==> config.mk <==
export PLATFORM = asap7
export DESIGN_NAME = codificador_instrucao
export DESIGN_NICKNAME = d
export VERILOG_FILES = /design/src/rtl/codificador_instrucao.sv
export SDC_FILE = /design/constraint.sdc
export NUM_CORES = 1
export LEC_CHECK = 0
export ABC_AREA = 1
export BUFFER_PORTS_ARGS = -buffer_cell BUFx3_ASAP7_75t_R
export CAP_MARGIN = 5
export CORE_UTILIZATION = 45
export CORNER = TC
export CTS_BUF_LIST = BUFx2_ASAP7_75t_R
export DETAILED_ROUTE_END_ITERATION = 10
export PLACE_DENSITY = 0.63
export SYNTH_ARGS = -nofsm -noshare
export SYNTH_HDL_FRONTEND = slang
export SYNTH_SLANG_ARGS = --single-unit
==> constraint.sdc <==
# times in ps, capacitances in fF
create_clock -name clk -period 1620 [get_ports clk]
set_clock_uncertainty 20 [all_clocks]
set_input_delay 81 -clock clk [delete_from_list [all_inputs] [get_ports clk]]
set_output_delay 81 -clock clk [all_outputs]
set_load 2 [all_outputs]
==> src/rtl/codificador_instrucao.sv <==
// RV32I-subset encoder (lh, sh, add, sub, and, or, andi, slli, bne) with a valid/ready request port and an output FIFO of {word, address}.
// Optional ENCODER_IMM_CHECK_EN: out-of-range immediates are rejected with erro instead of being truncated.
module codificador_instrucao #(
  parameter int DEPTH  = 4,
  parameter int ADDR_W = 8
) (
  input  logic                         clk,
  input  logic                         reset,
  input  logic                         req_valid,
  output logic                         req_ready,
  input  logic [3:0]                   req_op,
  input  logic [4:0]                   req_rd,
  input  logic [4:0]                   req_rs1,
  input  logic [4:0]                   req_rs2,
  input  logic [12:0]                  req_imm,
  output logic                         instr_valid,
  input  logic                         instr_ready,
  output logic [31:0]                  instr_data,
  output logic [ADDR_W-1:0]            instr_addr,
  output logic [$clog2(DEPTH+1)-1:0]   ocupacao,
  output logic                         erro
);

  localparam int PTR_W = (DEPTH > 1) ? $clog2(DEPTH) : 1;
  localparam int CNT_W = $clog2(DEPTH+1);
  localparam logic [CNT_W-1:0] C_FULL = CNT_W'(DEPTH);

  localparam logic [3:0] OP_LH   = 4'd0;
  localparam logic [3:0] OP_SH   = 4'd1;
  localparam logic [3:0] OP_ADD  = 4'd2;
  localparam logic [3:0] OP_SUB  = 4'd3;
  localparam logic [3:0] OP_AND  = 4'd4;
  localparam logic [3:0] OP_OR   = 4'd5;
  localparam logic [3:0] OP_ANDI = 4'd6;
  localparam logic [3:0] OP_SLLI = 4'd7;
  localparam logic [3:0] OP_BNE  = 4'd8;

  localparam logic [6:0] OPC_LOAD   = 7'b0000011;
  localparam logic [6:0] OPC_STORE  = 7'b0100011;
  localparam logic [6:0] OPC_OP     = 7'b0110011;
  localparam logic [6:0] OPC_OP_IMM = 7'b0010011;
  localparam logic [6:0] OPC_BRANCH = 7'b1100011;

  logic [31:0]       r_mem_data [DEPTH];
  logic [ADDR_W-1:0] r_mem_addr [DEPTH];
  logic [PTR_W-1:0]  r_wr_ptr;
  logic [PTR_W-1:0]  r_rd_ptr;
  logic [CNT_W-1:0]  r_count;
  logic [ADDR_W-1:0] r_addr_cnt;
  logic [31:0]       r_last_data;
  logic [ADDR_W-1:0] r_last_addr;
  logic              r_erro;

  logic [31:0] w_word;
  logic        w_op_ok;
  logic        w_imm_ok;
  logic        w_accept;
  logic        w_push;
  logic        w_pop;

  always_comb begin
    w_word  = '0;
    w_op_ok = 1'b1;
    case (req_op)
      OP_LH:   w_word = {req_imm[11:0], req_rs1, 3'b001, req_rd, OPC_LOAD};
      OP_SH:   w_word = {req_imm[11:5], req_rs2, req_rs1, 3'b001, req_imm[4:0], OPC_STORE};
      OP_ADD:  w_word = {7'b0000000, req_rs2, req_rs1, 3'b000, req_rd, OPC_OP};
      OP_SUB:  w_word = {7'b0100000, req_rs2, req_rs1, 3'b000, req_rd, OPC_OP};
      OP_AND:  w_word = {7'b0000000, req_rs2, req_rs1, 3'b111, req_rd, OPC_OP};
      OP_OR:   w_word = {7'b0000000, req_rs2, req_rs1, 3'b110, req_rd, OPC_OP};
      OP_ANDI: w_word = {req_imm[11:0], req_rs1, 3'b111, req_rd, OPC_OP_IMM};
      OP_SLLI: w_word = {7'b0000000, req_imm[4:0], req_rs1, 3'b001, req_rd, OPC_OP_IMM};
      OP_BNE:  w_word = {req_imm[12], req_imm[10:5], req_rs2, req_rs1, 3'b001,
                         req_imm[4:1], req_imm[11], OPC_BRANCH};
      default: w_op_ok = 1'b0;
    endcase
  end

`ifdef ENCODER_IMM_CHECK_EN
  always_comb begin
    w_imm_ok = 1'b1;
    case (req_op)
      OP_LH, OP_SH, OP_ANDI: w_imm_ok = (req_imm[12] == req_imm[11]);
      OP_SLLI:               w_imm_ok = (req_imm[12:5] == 8'd0);
      OP_BNE:                w_imm_ok = !req_imm[0];
      default:               w_imm_ok = 1'b1;
    endcase
  end
`else
  // Branch offsets are halfword-aligned, so bit 0 never reaches the word.
  logic w_unused_imm0;
  assign w_unused_imm0 = req_imm[0];
  assign w_imm_ok      = 1'b1;
`endif

  assign req_ready = (r_count != C_FULL);
  assign w_accept  = req_valid && req_ready;
  assign w_push    = w_accept && w_op_ok && w_imm_ok;
  assign w_pop     = instr_valid && instr_ready;

  always_ff @(posedge clk or posedge reset) begin
    if (reset) begin
      for (int i = 0; i < DEPTH; i++) begin
        r_mem_data[i] <= '0;
        r_mem_addr[i] <= '0;
      end
      r_wr_ptr    <= '0;
      r_rd_ptr    <= '0;
      r_count     <= '0;
      r_addr_cnt  <= '0;
      r_last_data <= '0;
      r_last_addr <= '0;
      r_erro      <= 1'b0;
    end else begin
      r_erro <= w_accept && !(w_op_ok && w_imm_ok);
      if (w_push) begin
        r_mem_data[r_wr_ptr] <= w_word;
        r_mem_addr[r_wr_ptr] <= r_addr_cnt;
        r_wr_ptr             <= r_wr_ptr + PTR_W'(1);
        r_addr_cnt           <= r_addr_cnt + ADDR_W'(1);
      end
      // Popped head is kept so the outputs hold their last value once empty.
      if (w_pop) begin
        r_last_data <= r_mem_data[r_rd_ptr];
        r_last_addr <= r_mem_addr[r_rd_ptr];
        r_rd_ptr    <= r_rd_ptr + PTR_W'(1);
      end
      case ({w_push, w_pop})
        2'b10:   r_count <= r_count + CNT_W'(1);
        2'b01:   r_count <= r_count - CNT_W'(1);
        default: r_count <= r_count;
      endcase
    end
  end

  assign instr_valid = (r_count != '0);
  assign instr_data  = instr_valid ? r_mem_data[r_rd_ptr] : r_last_data;
  assign instr_addr  = instr_valid ? r_mem_addr[r_rd_ptr] : r_last_addr;
  assign ocupacao    = r_count;
  assign erro        = r_erro;

endmodule

==> flow_metrics.env, run 1 <==
export IMPL_outcome="finished, final reports clean"
export IMPL_worst_pin_slew_ps=235
export IMPL_hp_class="in -> async"
export IMPL_yosys_area_share_simple_pct=18.1
export IMPL_dr_pass1_iters=3
export IMPL_leakagePower_nw=114
export IMPL_rsz0062_at_grt="no"
export IMPL_clock_latency_ps=97
export IMPL_hold_viol_final=0
export IMPL_hpwl_um=2070
export IMPL_fin_hold_ws_ps=7.38
export IMPL_cp_required_ps=1519
export IMPL_syn_avg_cell_area_um2=0.149
export IMPL_synth_adder_area_share_pct=0
export IMPL_port_buffers=79
export IMPL_drc_errors=0
export IMPL_syn_area_um2=163
export IMPL_setup_viol=0
export IMPL_synth_compound_area_share_pct=26.4
export IMPL_vias=10600
export IMPL_arrival_ps=490
export IMPL_die_w_um=21.1
export IMPL_most_common_layout_cells="DFFASRHQNx1 (196), TIEHIx1 (196), AO21x1 (185)"
export IMPL_synthDistinctLibCells=28
export IMPL_cts_buffer_depth=2
export IMPL_drt_wirelength_per_cell_um=2.16
export IMPL_maxSlewViolCount=0
export IMPL_power_density_nw_per_um2=4560
export IMPL_dieArea_um2=443
export IMPL_antenna_left=0
export IMPL_grt_pass1_vias=9611
export IMPL_place_congestion=0.532
export IMPL_cts_setup_buffers=0
export IMPL_clockRootBuffer="BUFx2"
export IMPL_grt_usage_pct=9.40
export IMPL_yosys_area_top_type="DFFASRHQNx1"
export IMPL_yosysSeqAreaShare_pct=45.5
export IMPL_worstSetupEndpointType="output pin"
export IMPL_clk_pin_slew_ps=54
export IMPL_drive_gt1_share_pct=27.2
export IMPL_syn2layout_area_growth_pct=11.3
export IMPL_coreArea_um2=359
export IMPL_grt_max_degree=73
export IMPL_synth_comb_area_leader="compound AO/OA/AOI/OAI gates"
export IMPL_slew_headroom_pct=26.7
export IMPL_fin_crit_sh_pct=36.5
export IMPL_cts_buffers=17
export IMPL_wirelength_um=3300
export IMPL_routed_via_density=6.93
export IMPL_cts_sinks=196
export IMPL_fp_dieH_um=21.1
export IMPL_antenna_cells=0
export IMPL_htreeDepth=4
export IMPL_grt_overflow=0
export IMPL_drt_iter0_markers=179
export IMPL_yosysTopAreaCellShare_pct=45.5
export IMPL_initial_utilization_pct=45.5
export IMPL_drv_cap=0
export IMPL_cts_tree="done"
export IMPL_ios=82
export IMPL_grt_pass1_wl_um=5190
export IMPL_nets=1411
export IMPL_tns_ps=0
export IMPL_worstSetupStartpointType="flip-flop"
export IMPL_critical_path_peak_fanout=37
export IMPL_min_period_ps=591
export IMPL_synth_xor_area_share_pct=1.18
export IMPL_critical_path_class="reg -> out"
export IMPL_synth_area_top_cells="DFFASRHQNx1 (45%), AO21x1 (9.9%), AOI21x1 (8.4%)"
export IMPL_num_rows=70
export IMPL_synth_warnings=1
export IMPL_ys_ff_latch=196
export IMPL_irDropWorstVdd_v=0.00125
export IMPL_netlist_instances=1100
export IMPL_fmax_mhz=1690
[repair_timing]
item / CTS / global route
hold buffers: 35 / 9
gates resized for setup: 0 / 0
endpoints found under the hold margin: 136 / 27
[worst max-delay path, stage by stage (launching register included)]
cell         delay (ps)
DFFASRHQNx1          92
NAND2x2              32
NOR2x2               63
INVx2                33
BUFx3                77
AOI21x1              41
BUFx3                32
[sequential cells by signal (all words and copies together) (netlist names)]
register / count
ocupacao: 3
r_wr_ptr: 2
r_mem_addr: 32
erro: 1
r_rd_ptr: 2
r_mem_data: 112
r_last_data: 28
r_last_addr: 8
r_addr_cnt: 8
[logic make-up after synthesis]
group	Yosys count
AOI/OAI and AO/OA	418
xor gates and xnor gates	12
buffers and inverters	202
DFF	196
other	2
and+or+nand+nor	270
[cell usage after synthesis, drive strengths merged]
master / number
XOR2: 12
AOI221: 1
NOR2: 92
NAND2: 94
AOI21: 117
TIELO: 1
AND3: 6
NOR3: 4
AND4: 1
INV: 127
OAI21: 71
NAND3: 6
AND2: 67
TIEHI: 1
DFFASRHQN: 196
AO21: 185
OA21: 38
BUF: 75
AOI22: 6
[metal layers]
metal | wire, µm | vias to the layer above | GRT usage (%)
M5 | 55 | 0 | 1.92
M3 | 1620 | 536 | 18.9
M2 | 1350 | 6084 | 23.2
M7 | 0 | - | 0
M1 | - | 3902 | -
M6 | 0 | 0 | 0
M4 | 279 | 61 | 1.98
[where the power goes]
part	internal, W	leakage [nW]	switching, W
sequential	0.000243	34.5	0.0000373
clock	0.0000173	3.10	0.0000558
combinational	0.000223	76.8	0.000254
[worst paths after layout]
| path | start | to | slack (ps) | depth (start not counted) |
|---|---|---|---|---|
| max | ocupacao[1]$_DFFE_PP0P_ | instr_data[19] | 1029 | 6 |
| min | reset | r_mem_addr[17]$_DFFE_PP0P_ | 7 | 3 |
| max reg2reg | ocupacao[1]$_DFFE_PP0P_ | r_mem_data[106]$_DFFE_PP0P_ | 1029 | 7 |
| min reg2reg | r_mem_data[80]$_DFFE_PP0P_ | r_mem_data[80]$_DFFE_PP0P_ | 33 | 1 |
| max in group asynchronous | reset | r_last_data[18]$_DFFE_PP0P_ | 1382 | 4 |
| min in group clk | req_rs2[0] | r_mem_data[84]$_DFFE_PP0P_ | 10 | 4 |
[layout make-up]
class / count / area, µm²
multi-input combinational: 700 / 74.6
tie: 198 / 8.66
inverter: 127 / 5.70
clock buffer: 18 / 1.31
sequential: 196 / 74.3
clock inverter: 14 / 2.13
timing repair buffer: 135 / 11.2
tap: 140 / 4.08
fill: 1922 / 177
[metrics by stage]
step / power, W / worst slack [ps] / cells / util (%) / area [µm²]
after CTS: 0.000837 / 1023 / 1519 / 50.5 / 181
after global routing: 0.000866 / 994 / 1528 / 50.6 / 182
after global placement: 0.000760 / 1055 / 1452 / 48.8 / 175
final: 0.000830 / 1029 / 1528 / 50.6 / 182
after floorplan: 0.000679 / 982 / 1296 / - / 172
after detailed placement: 0.000764 / 1045 / 1452 / 48.8 / 175
Power figures use the tool's default switching activity.
==> inputs of run 2 (changes only) <==
==> constraint.sdc (replaced) <==
# times in ps, capacitances in fF
create_clock -name clk -period 620 [get_ports clk]
set_clock_uncertainty 20 [all_clocks]
set_input_delay 31 -clock clk [delete_from_list [all_inputs] [get_ports clk]]
set_output_delay 31 -clock clk [all_outputs]
set_load 2 [all_outputs]
==> run 2 against run 1 <==
Against the previous run: non-clock buffer count is 117 higher; total power grew to 2.6 times the previous value; wire length is 0.24% higher; largest cell class unchanged; die area stayed put; worst setup slack worse by 910 ps; global-route usage hardly changed; clock-buffer cell count is 1 higher; critical path depth is 1 higher; clock power grew to 2.5 times the previous value; sequential share of layout area is 1.9 points lower.
==> flow_metrics.env, run 2 (synthesized netlist as in run 1, its figures left out) <==
export IMPL_outcome="finished, final reports clean"
export IMPL_clockRootBuffer="BUFx2"
export IMPL_cp_required_ps=569
export IMPL_drv_cap=0
export IMPL_fp_dieH_um=21.1
export IMPL_port_buffers=79
export IMPL_place_congestion=0.545
export IMPL_worstSetupEndpointType="output pin"
export IMPL_grt_pass1_vias=9952
export IMPL_hp_class="in -> reg"
export IMPL_most_common_layout_cells="DFFASRHQNx1 (196), TIEHIx1 (196), AO21x1 (185)"
export IMPL_fin_area_um2=191
export IMPL_clock_latency_ps=94
export IMPL_coreArea_um2=359
export IMPL_nets=1528
export IMPL_grt_overflow=0
export IMPL_antenna_left=0
export IMPL_worstSetupStartpointType="flip-flop"
export IMPL_dieArea_um2=443
export IMPL_syn2layout_area_growth_pct=16.8
export IMPL_hold_viol_final=0
export IMPL_arrival_ps=455
export IMPL_utilization_pct=53.1
export IMPL_fmax_mhz=1980
export IMPL_cts_buffers=17
export IMPL_min_period_ps=506
export IMPL_slew_headroom_pct=6.52
export IMPL_drive_gt1_share_pct=32.8
export IMPL_die_w_um=21.1
export IMPL_hold_buffers=140
export IMPL_clk_pin_slew_ps=52
export IMPL_top_regs="r_mem_data: 112 flops, r_mem_addr: 32 flops, r_last_data: 28 flops"
export IMPL_critical_path_peak_fanout=51
export IMPL_ios=82
export IMPL_dr_pass1_iters=3
export IMPL_worst_pin_slew_ps=299
export IMPL_cts_sinks=196
export IMPL_cts_buffer_depth=2
export IMPL_nFillCells=1938
export IMPL_largest_reg_flops=112
export IMPL_critical_path_class="reg -> out"
export IMPL_leakagePower_nw=125
export IMPL_tns_ps=0
export IMPL_vias=11000
export IMPL_hpwl_um=2120
export IMPL_regMostFlops="r_mem_data"
export IMPL_setup_viol=0
export IMPL_drt_iter0_markers=181
export IMPL_cts_tree="done"
export IMPL_rsz0062_at_grt="no"
export IMPL_drc_errors=0
export IMPL_placed_area_um2=176
export IMPL_htreeDepth=4
export IMPL_wirelength_um=3310
export IMPL_drt_wirelength_per_cell_um=2.01
export IMPL_fin_crit_sh_pct=81.6
export IMPL_routed_via_density=6.69
export IMPL_grt_pass1_wl_um=5270
export IMPL_cts_setup_buffers=0
export IMPL_grt_usage_pct=9.42
export IMPL_power_density_nw_per_um2=11400
export IMPL_maxSlewViolCount=0
export IMPL_antenna_cells=0
export IMPL_initial_utilization_pct=45.5
export IMPL_num_rows=70
export IMPL_grt_max_degree=123
export IMPL_irDropWorstVdd_v=0.00258
run 2: cell count changes in the layout (fill, tap and decap cells not counted):
cell | previous run | this run
BUFx10 | 0 | 2
CKINVDCx6p67 | 2 | 1
INVx3 | 0 | 2
INVx5 | 4 | 1
INVx4 | 3 | 5
INVx6 | 4 | 3
BUFx8 | 0 | 1
BUFx2 | 62 | 175
BUFx3 | 91 | 87
BUFx6f | 0 | 6
run 2: final timing paths:
path                                          endpoint  slack, ps                  startpoint  cells past startpoint
max reg2reg                 r_mem_data[92]$_DFFE_PP0P_        150     ocupacao[0]$_DFFE_PP0P_                      8
max in group asynchronous  r_mem_data[107]$_DFFE_PP0P_        442                       reset                      8
min                        r_mem_data[118]$_DFFE_PP0P_         11                  req_imm[2]                      7
max                                     instr_data[28]        114     r_rd_ptr[1]$_DFFE_PP0P_                      7
min in group asynchronous   r_mem_data[79]$_DFFE_PP0P_         21                       reset                      8
min reg2reg                 r_mem_data[19]$_DFFE_PP0P_         33  r_mem_data[19]$_DFFE_PP0P_                      1
run 2: where the power goes:
part           internal (W)  total [W]  switching, W
sequential         0.000634   0.000732     0.0000975
clock             0.0000435   0.000183      0.000140
combinational      0.000601    0.00127      0.000668
run 2: stage by stage:
step	total power, W	hold WS [ps]	setup WS, ps	std cells
floorplan	0.00177	20.4	32.2	1296
global placement	0.00197	34.8	180	1456
detailed placement	0.00199	35.3	173	1456
CTS	0.00219	0.255	115	1628
global route	0.00228	0.262	90.6	1645
finish	0.00218	10.6	114	1645
run 2: cell type report:
| cell class | instances | area [µm²] | share of cell area [%] |
|---|---|---|---|
| multi-input combinational | 700 | 74.6 | 39.1 |
| sequential | 196 | 74.3 | 38.9 |
| timing repair buffer | 252 | 20.4 | 10.7 |
| tie | 198 | 8.66 | 4.54 |
| inverter | 127 | 5.70 | 2.99 |
| tap | 140 | 4.08 | 2.14 |
| clock inverter | 13 | 1.68 | 0.879 |
| clock buffer | 19 | 1.39 | 0.726 |
run 2: worst max-delay path: stages (launching register included):
cell and delay (ps):
DFFASRHQNx1 75, INVx2 88, BUFx3 68, AO21x1 26, AO21x1 20, AO21x1 23, OA21x2 22, BUFx3 20
run 2: routing by layer:
| metal | wire length, µm | GRT usage, % |
|---|---|---|
| M2 | 1370 | 24.0 |
| M3 | 1600 | 18.5 |
| M4 | 284 | 1.87 |
| M5 | 59 | 1.86 |
| M6 | 0 | 0 |
| M7 | 0 | 0 |
==> inputs of run 3 (changes only) <==
--- a/config.mk
+++ b/config.mk
@@ -12,7 +12,7 @@
 export CORNER = TC
 export CTS_BUF_LIST = BUFx2_ASAP7_75t_R
 export DETAILED_ROUTE_END_ITERATION = 10
-export PLACE_DENSITY = 0.63
+export PLACE_DENSITY = 0.66
 export SYNTH_ARGS = -nofsm -noshare
 export SYNTH_HDL_FRONTEND = slang
 export SYNTH_SLANG_ARGS = --single-unit
==> constraint.sdc (replaced) <==
# times in ps, capacitances in fF
create_clock -name clk -period 430 [get_ports clk]
set_clock_uncertainty 20 [all_clocks]
set_input_delay 21.5 -clock clk [delete_from_list [all_inputs] [get_ports clk]]
set_output_delay 21.5 -clock clk [all_outputs]
set_load 2 [all_outputs]
==> run 3 against run 2 <==
Against the previous run: die area unchanged; first-iteration DRC count decreased by 13%; critical path depth decreased by 1; combinational power increased by 46%; sequential cell count unchanged; global-route usage decreased by 0.35 points; utilization increased by 0.64 points; final cell count increased by 1.8%; critical endpoint is now instr_data[19]; highest routed layer unchanged.
==> flow_metrics.env, run 3 (synthesized netlist as in run 1, its figures left out) <==
export IMPL_outcome="finished, final reports clean"
export IMPL_fmax_mhz=2450
export IMPL_grt_usage_pct=9.07
export IMPL_p_sw_share_pct=40.9
export IMPL_drc_errors=0
export IMPL_port_buffers=79
export IMPL_leakagePower_nw=130
export IMPL_fin_hold_ws_ps=8.38
export IMPL_cts_tree="done"
export IMPL_vias=11000
export IMPL_die_w_um=21.1
export IMPL_ios=82
export IMPL_coreArea_um2=359
export IMPL_power_density_nw_per_um2=16300
export IMPL_largest_reg_flops=112
export IMPL_critical_path_top_cell_by_count="AO21x1"
export IMPL_critical_path_class="reg -> out"
export IMPL_fin_crit_sh_pct=94.8
export IMPL_critical_path_peak_fanout=72
export IMPL_cts_buffer_depth=2
export IMPL_worstSetupStartpointType="flip-flop"
export IMPL_cts_sinks=196
export IMPL_rsz0062_at_grt="no"
export IMPL_post_place_ws_ps=75.2
export IMPL_path_cells="BUFx6f, AO21x1, AO21x1, AND2x2, AOI21x1, BUFx3"
export IMPL_grt_pass1_vias=10000
export IMPL_place_congestion=0.538
export IMPL_p_int_w=0.00186
export IMPL_critPathMaxStageDelay_ps=86
export IMPL_dieArea_um2=443
export IMPL_worst_pin_slew_ps=166
export IMPL_min_period_ps=408
export IMPL_cpMaxStageDelayCell="DFFASRHQNx1"
export IMPL_irDropWorstVdd_v=0.00354
export IMPL_nets=1557
export IMPL_drive_gt1_share_pct=34.1
export IMPL_antenna_cells=0
export IMPL_cp_required_ps=389
export IMPL_nFillCells=1917
export IMPL_hold_viol_final=0
export IMPL_cts_buffers=17
export IMPL_placed_cells=1465
export IMPL_worst_path_buf_inv=2
export IMPL_initial_utilization_pct=45.5
export IMPL_num_rows=70
export IMPL_dr_pass1_iters=4
export IMPL_maxSlewViolCount=0
export IMPL_critical_path_top_delay_family="flip-flops"
export IMPL_pwr_share_seq_pct=33.4
export IMPL_hp_class="in -> reg"
export IMPL_top_regs="r_mem_data: 112 flops, r_mem_addr: 32 flops, r_last_data: 28 flops"
export IMPL_clock_latency_ps=90
export IMPL_multi_input_area_um2=74.6
export IMPL_routed_via_density=6.59
export IMPL_fp_dieH_um=21.1
export IMPL_hpwl_um=2090
export IMPL_antenna_left=0
export IMPL_tns_ps=0
export IMPL_syn2layout_area_growth_pct=18.2
export IMPL_p_switching_w=0.00129
export IMPL_drt_iter0_markers=157
export IMPL_drt_wirelength_per_cell_um=1.91
export IMPL_grt_overflow=0
export IMPL_fin_cells=1674
export IMPL_grt_pass1_wl_um=5100
export IMPL_p_clk_share_pct=7.6
export IMPL_regArea_um2=74.3
export IMPL_regMostFlops="r_mem_data"
export IMPL_clockRootBuffer="BUFx2"
export IMPL_slew_headroom_pct=48.2
export IMPL_wirelength_um=3200
export IMPL_most_common_layout_cells="DFFASRHQNx1 (196), TIEHIx1 (196), BUFx2 (191)"
export IMPL_power_frac_comb_pct=58.9
export IMPL_worstSetupEndpointType="output pin"
export IMPL_drv_cap=0
export IMPL_htreeDepth=4
export IMPL_worst_slack_ps=22.3
export IMPL_grt_max_degree=88
export IMPL_setup_viol=0
export IMPL_arrival_ps=366
export IMPL_clk_pin_slew_ps=47
## run 3: area by class of cell
| type | instances | share of cell area (%) |
|---|---|---|
| multi-input cells | 700 | 38.6 |
| flip-flops and latches | 196 | 38.5 |
| repair buffers | 280 | 12.1 |
| tie cells | 198 | 4.49 |
| inverters | 127 | 2.97 |
| well taps | 140 | 2.11 |
| clock buffers | 20 | 0.755 |
| clock inverters | 12 | 0.445 |
| repair inverters | 1 | 0.0302 |
## run 3: power by group through the flow
stage	registers, W	logic (W)	clock network (W)
floorplan	0.00106	0.00150	0
global placement	0.00108	0.00178	0
detailed placement	0.00108	0.00179	0
CTS	0.00105	0.00186	0.000244
global route	0.00107	0.00196	0.000258
finish	0.00105	0.00186	0.000240
## run 3: tightest hold or removal path, stage by stage
cell and delay [ps]:
BUFx2 15, BUFx3 16, BUFx2 18, AOI21x1 10, BUFx2 17, BUFx2 19
AOI21x1 9, BUFx2 17
## run 3: final timing paths
| check | start | to | slack [ps] | depth (start not counted) |
|---|---|---|---|---|
| min in group asynchronous | reset | r_last_data[26]$_DFFE_PP0P_ | 18 | 8 |
| max in group asynchronous | reset | r_mem_addr[27]$_DFFE_PP0P_ | 299 | 8 |
| max | r_rd_ptr[1]$_DFFE_PP0P_ | instr_data[19] | 22 | 6 |
| max reg2reg | ocupacao[0]$_DFFE_PP0P_ | r_mem_data[11]$_DFFE_PP0P_ | 56 | 9 |
| min reg2reg | r_mem_data[81]$_DFFE_PP0P_ | r_mem_data[81]$_DFFE_PP0P_ | 32 | 1 |
| min | req_rs2[0] | r_mem_data[52]$_DFFE_PP0P_ | 8 | 8 |
## run 3: repair_timing
item                                    in CTS  in global routing
endpoints found under the setup margin      24                 29
gates cloned                                 0                  1
setup buffers                                2                  2
hold endpoints to repair                   237                  6
hold buffers                               167                  5
## run 3: metal layers
layer	global-route usage (%)	routed length, µm
M5	1.74	58
M7	0	0
M6	0	0
M4	1.93	317
M2	22.6	1250
M3	18.2	1570
## run 3: per-stage QoR
stage          utilization (%)  instance area (µm²)  power (W)
2_1_floorplan                -                  172    0.00256
3_3_place_gp              49.4                  178    0.00286
3_5_place_dp              49.4                  178    0.00287
4_1_cts                   53.6                  192    0.00316
5_1_grt                   53.8                  193    0.00328
6_report                  53.8                  193    0.00315
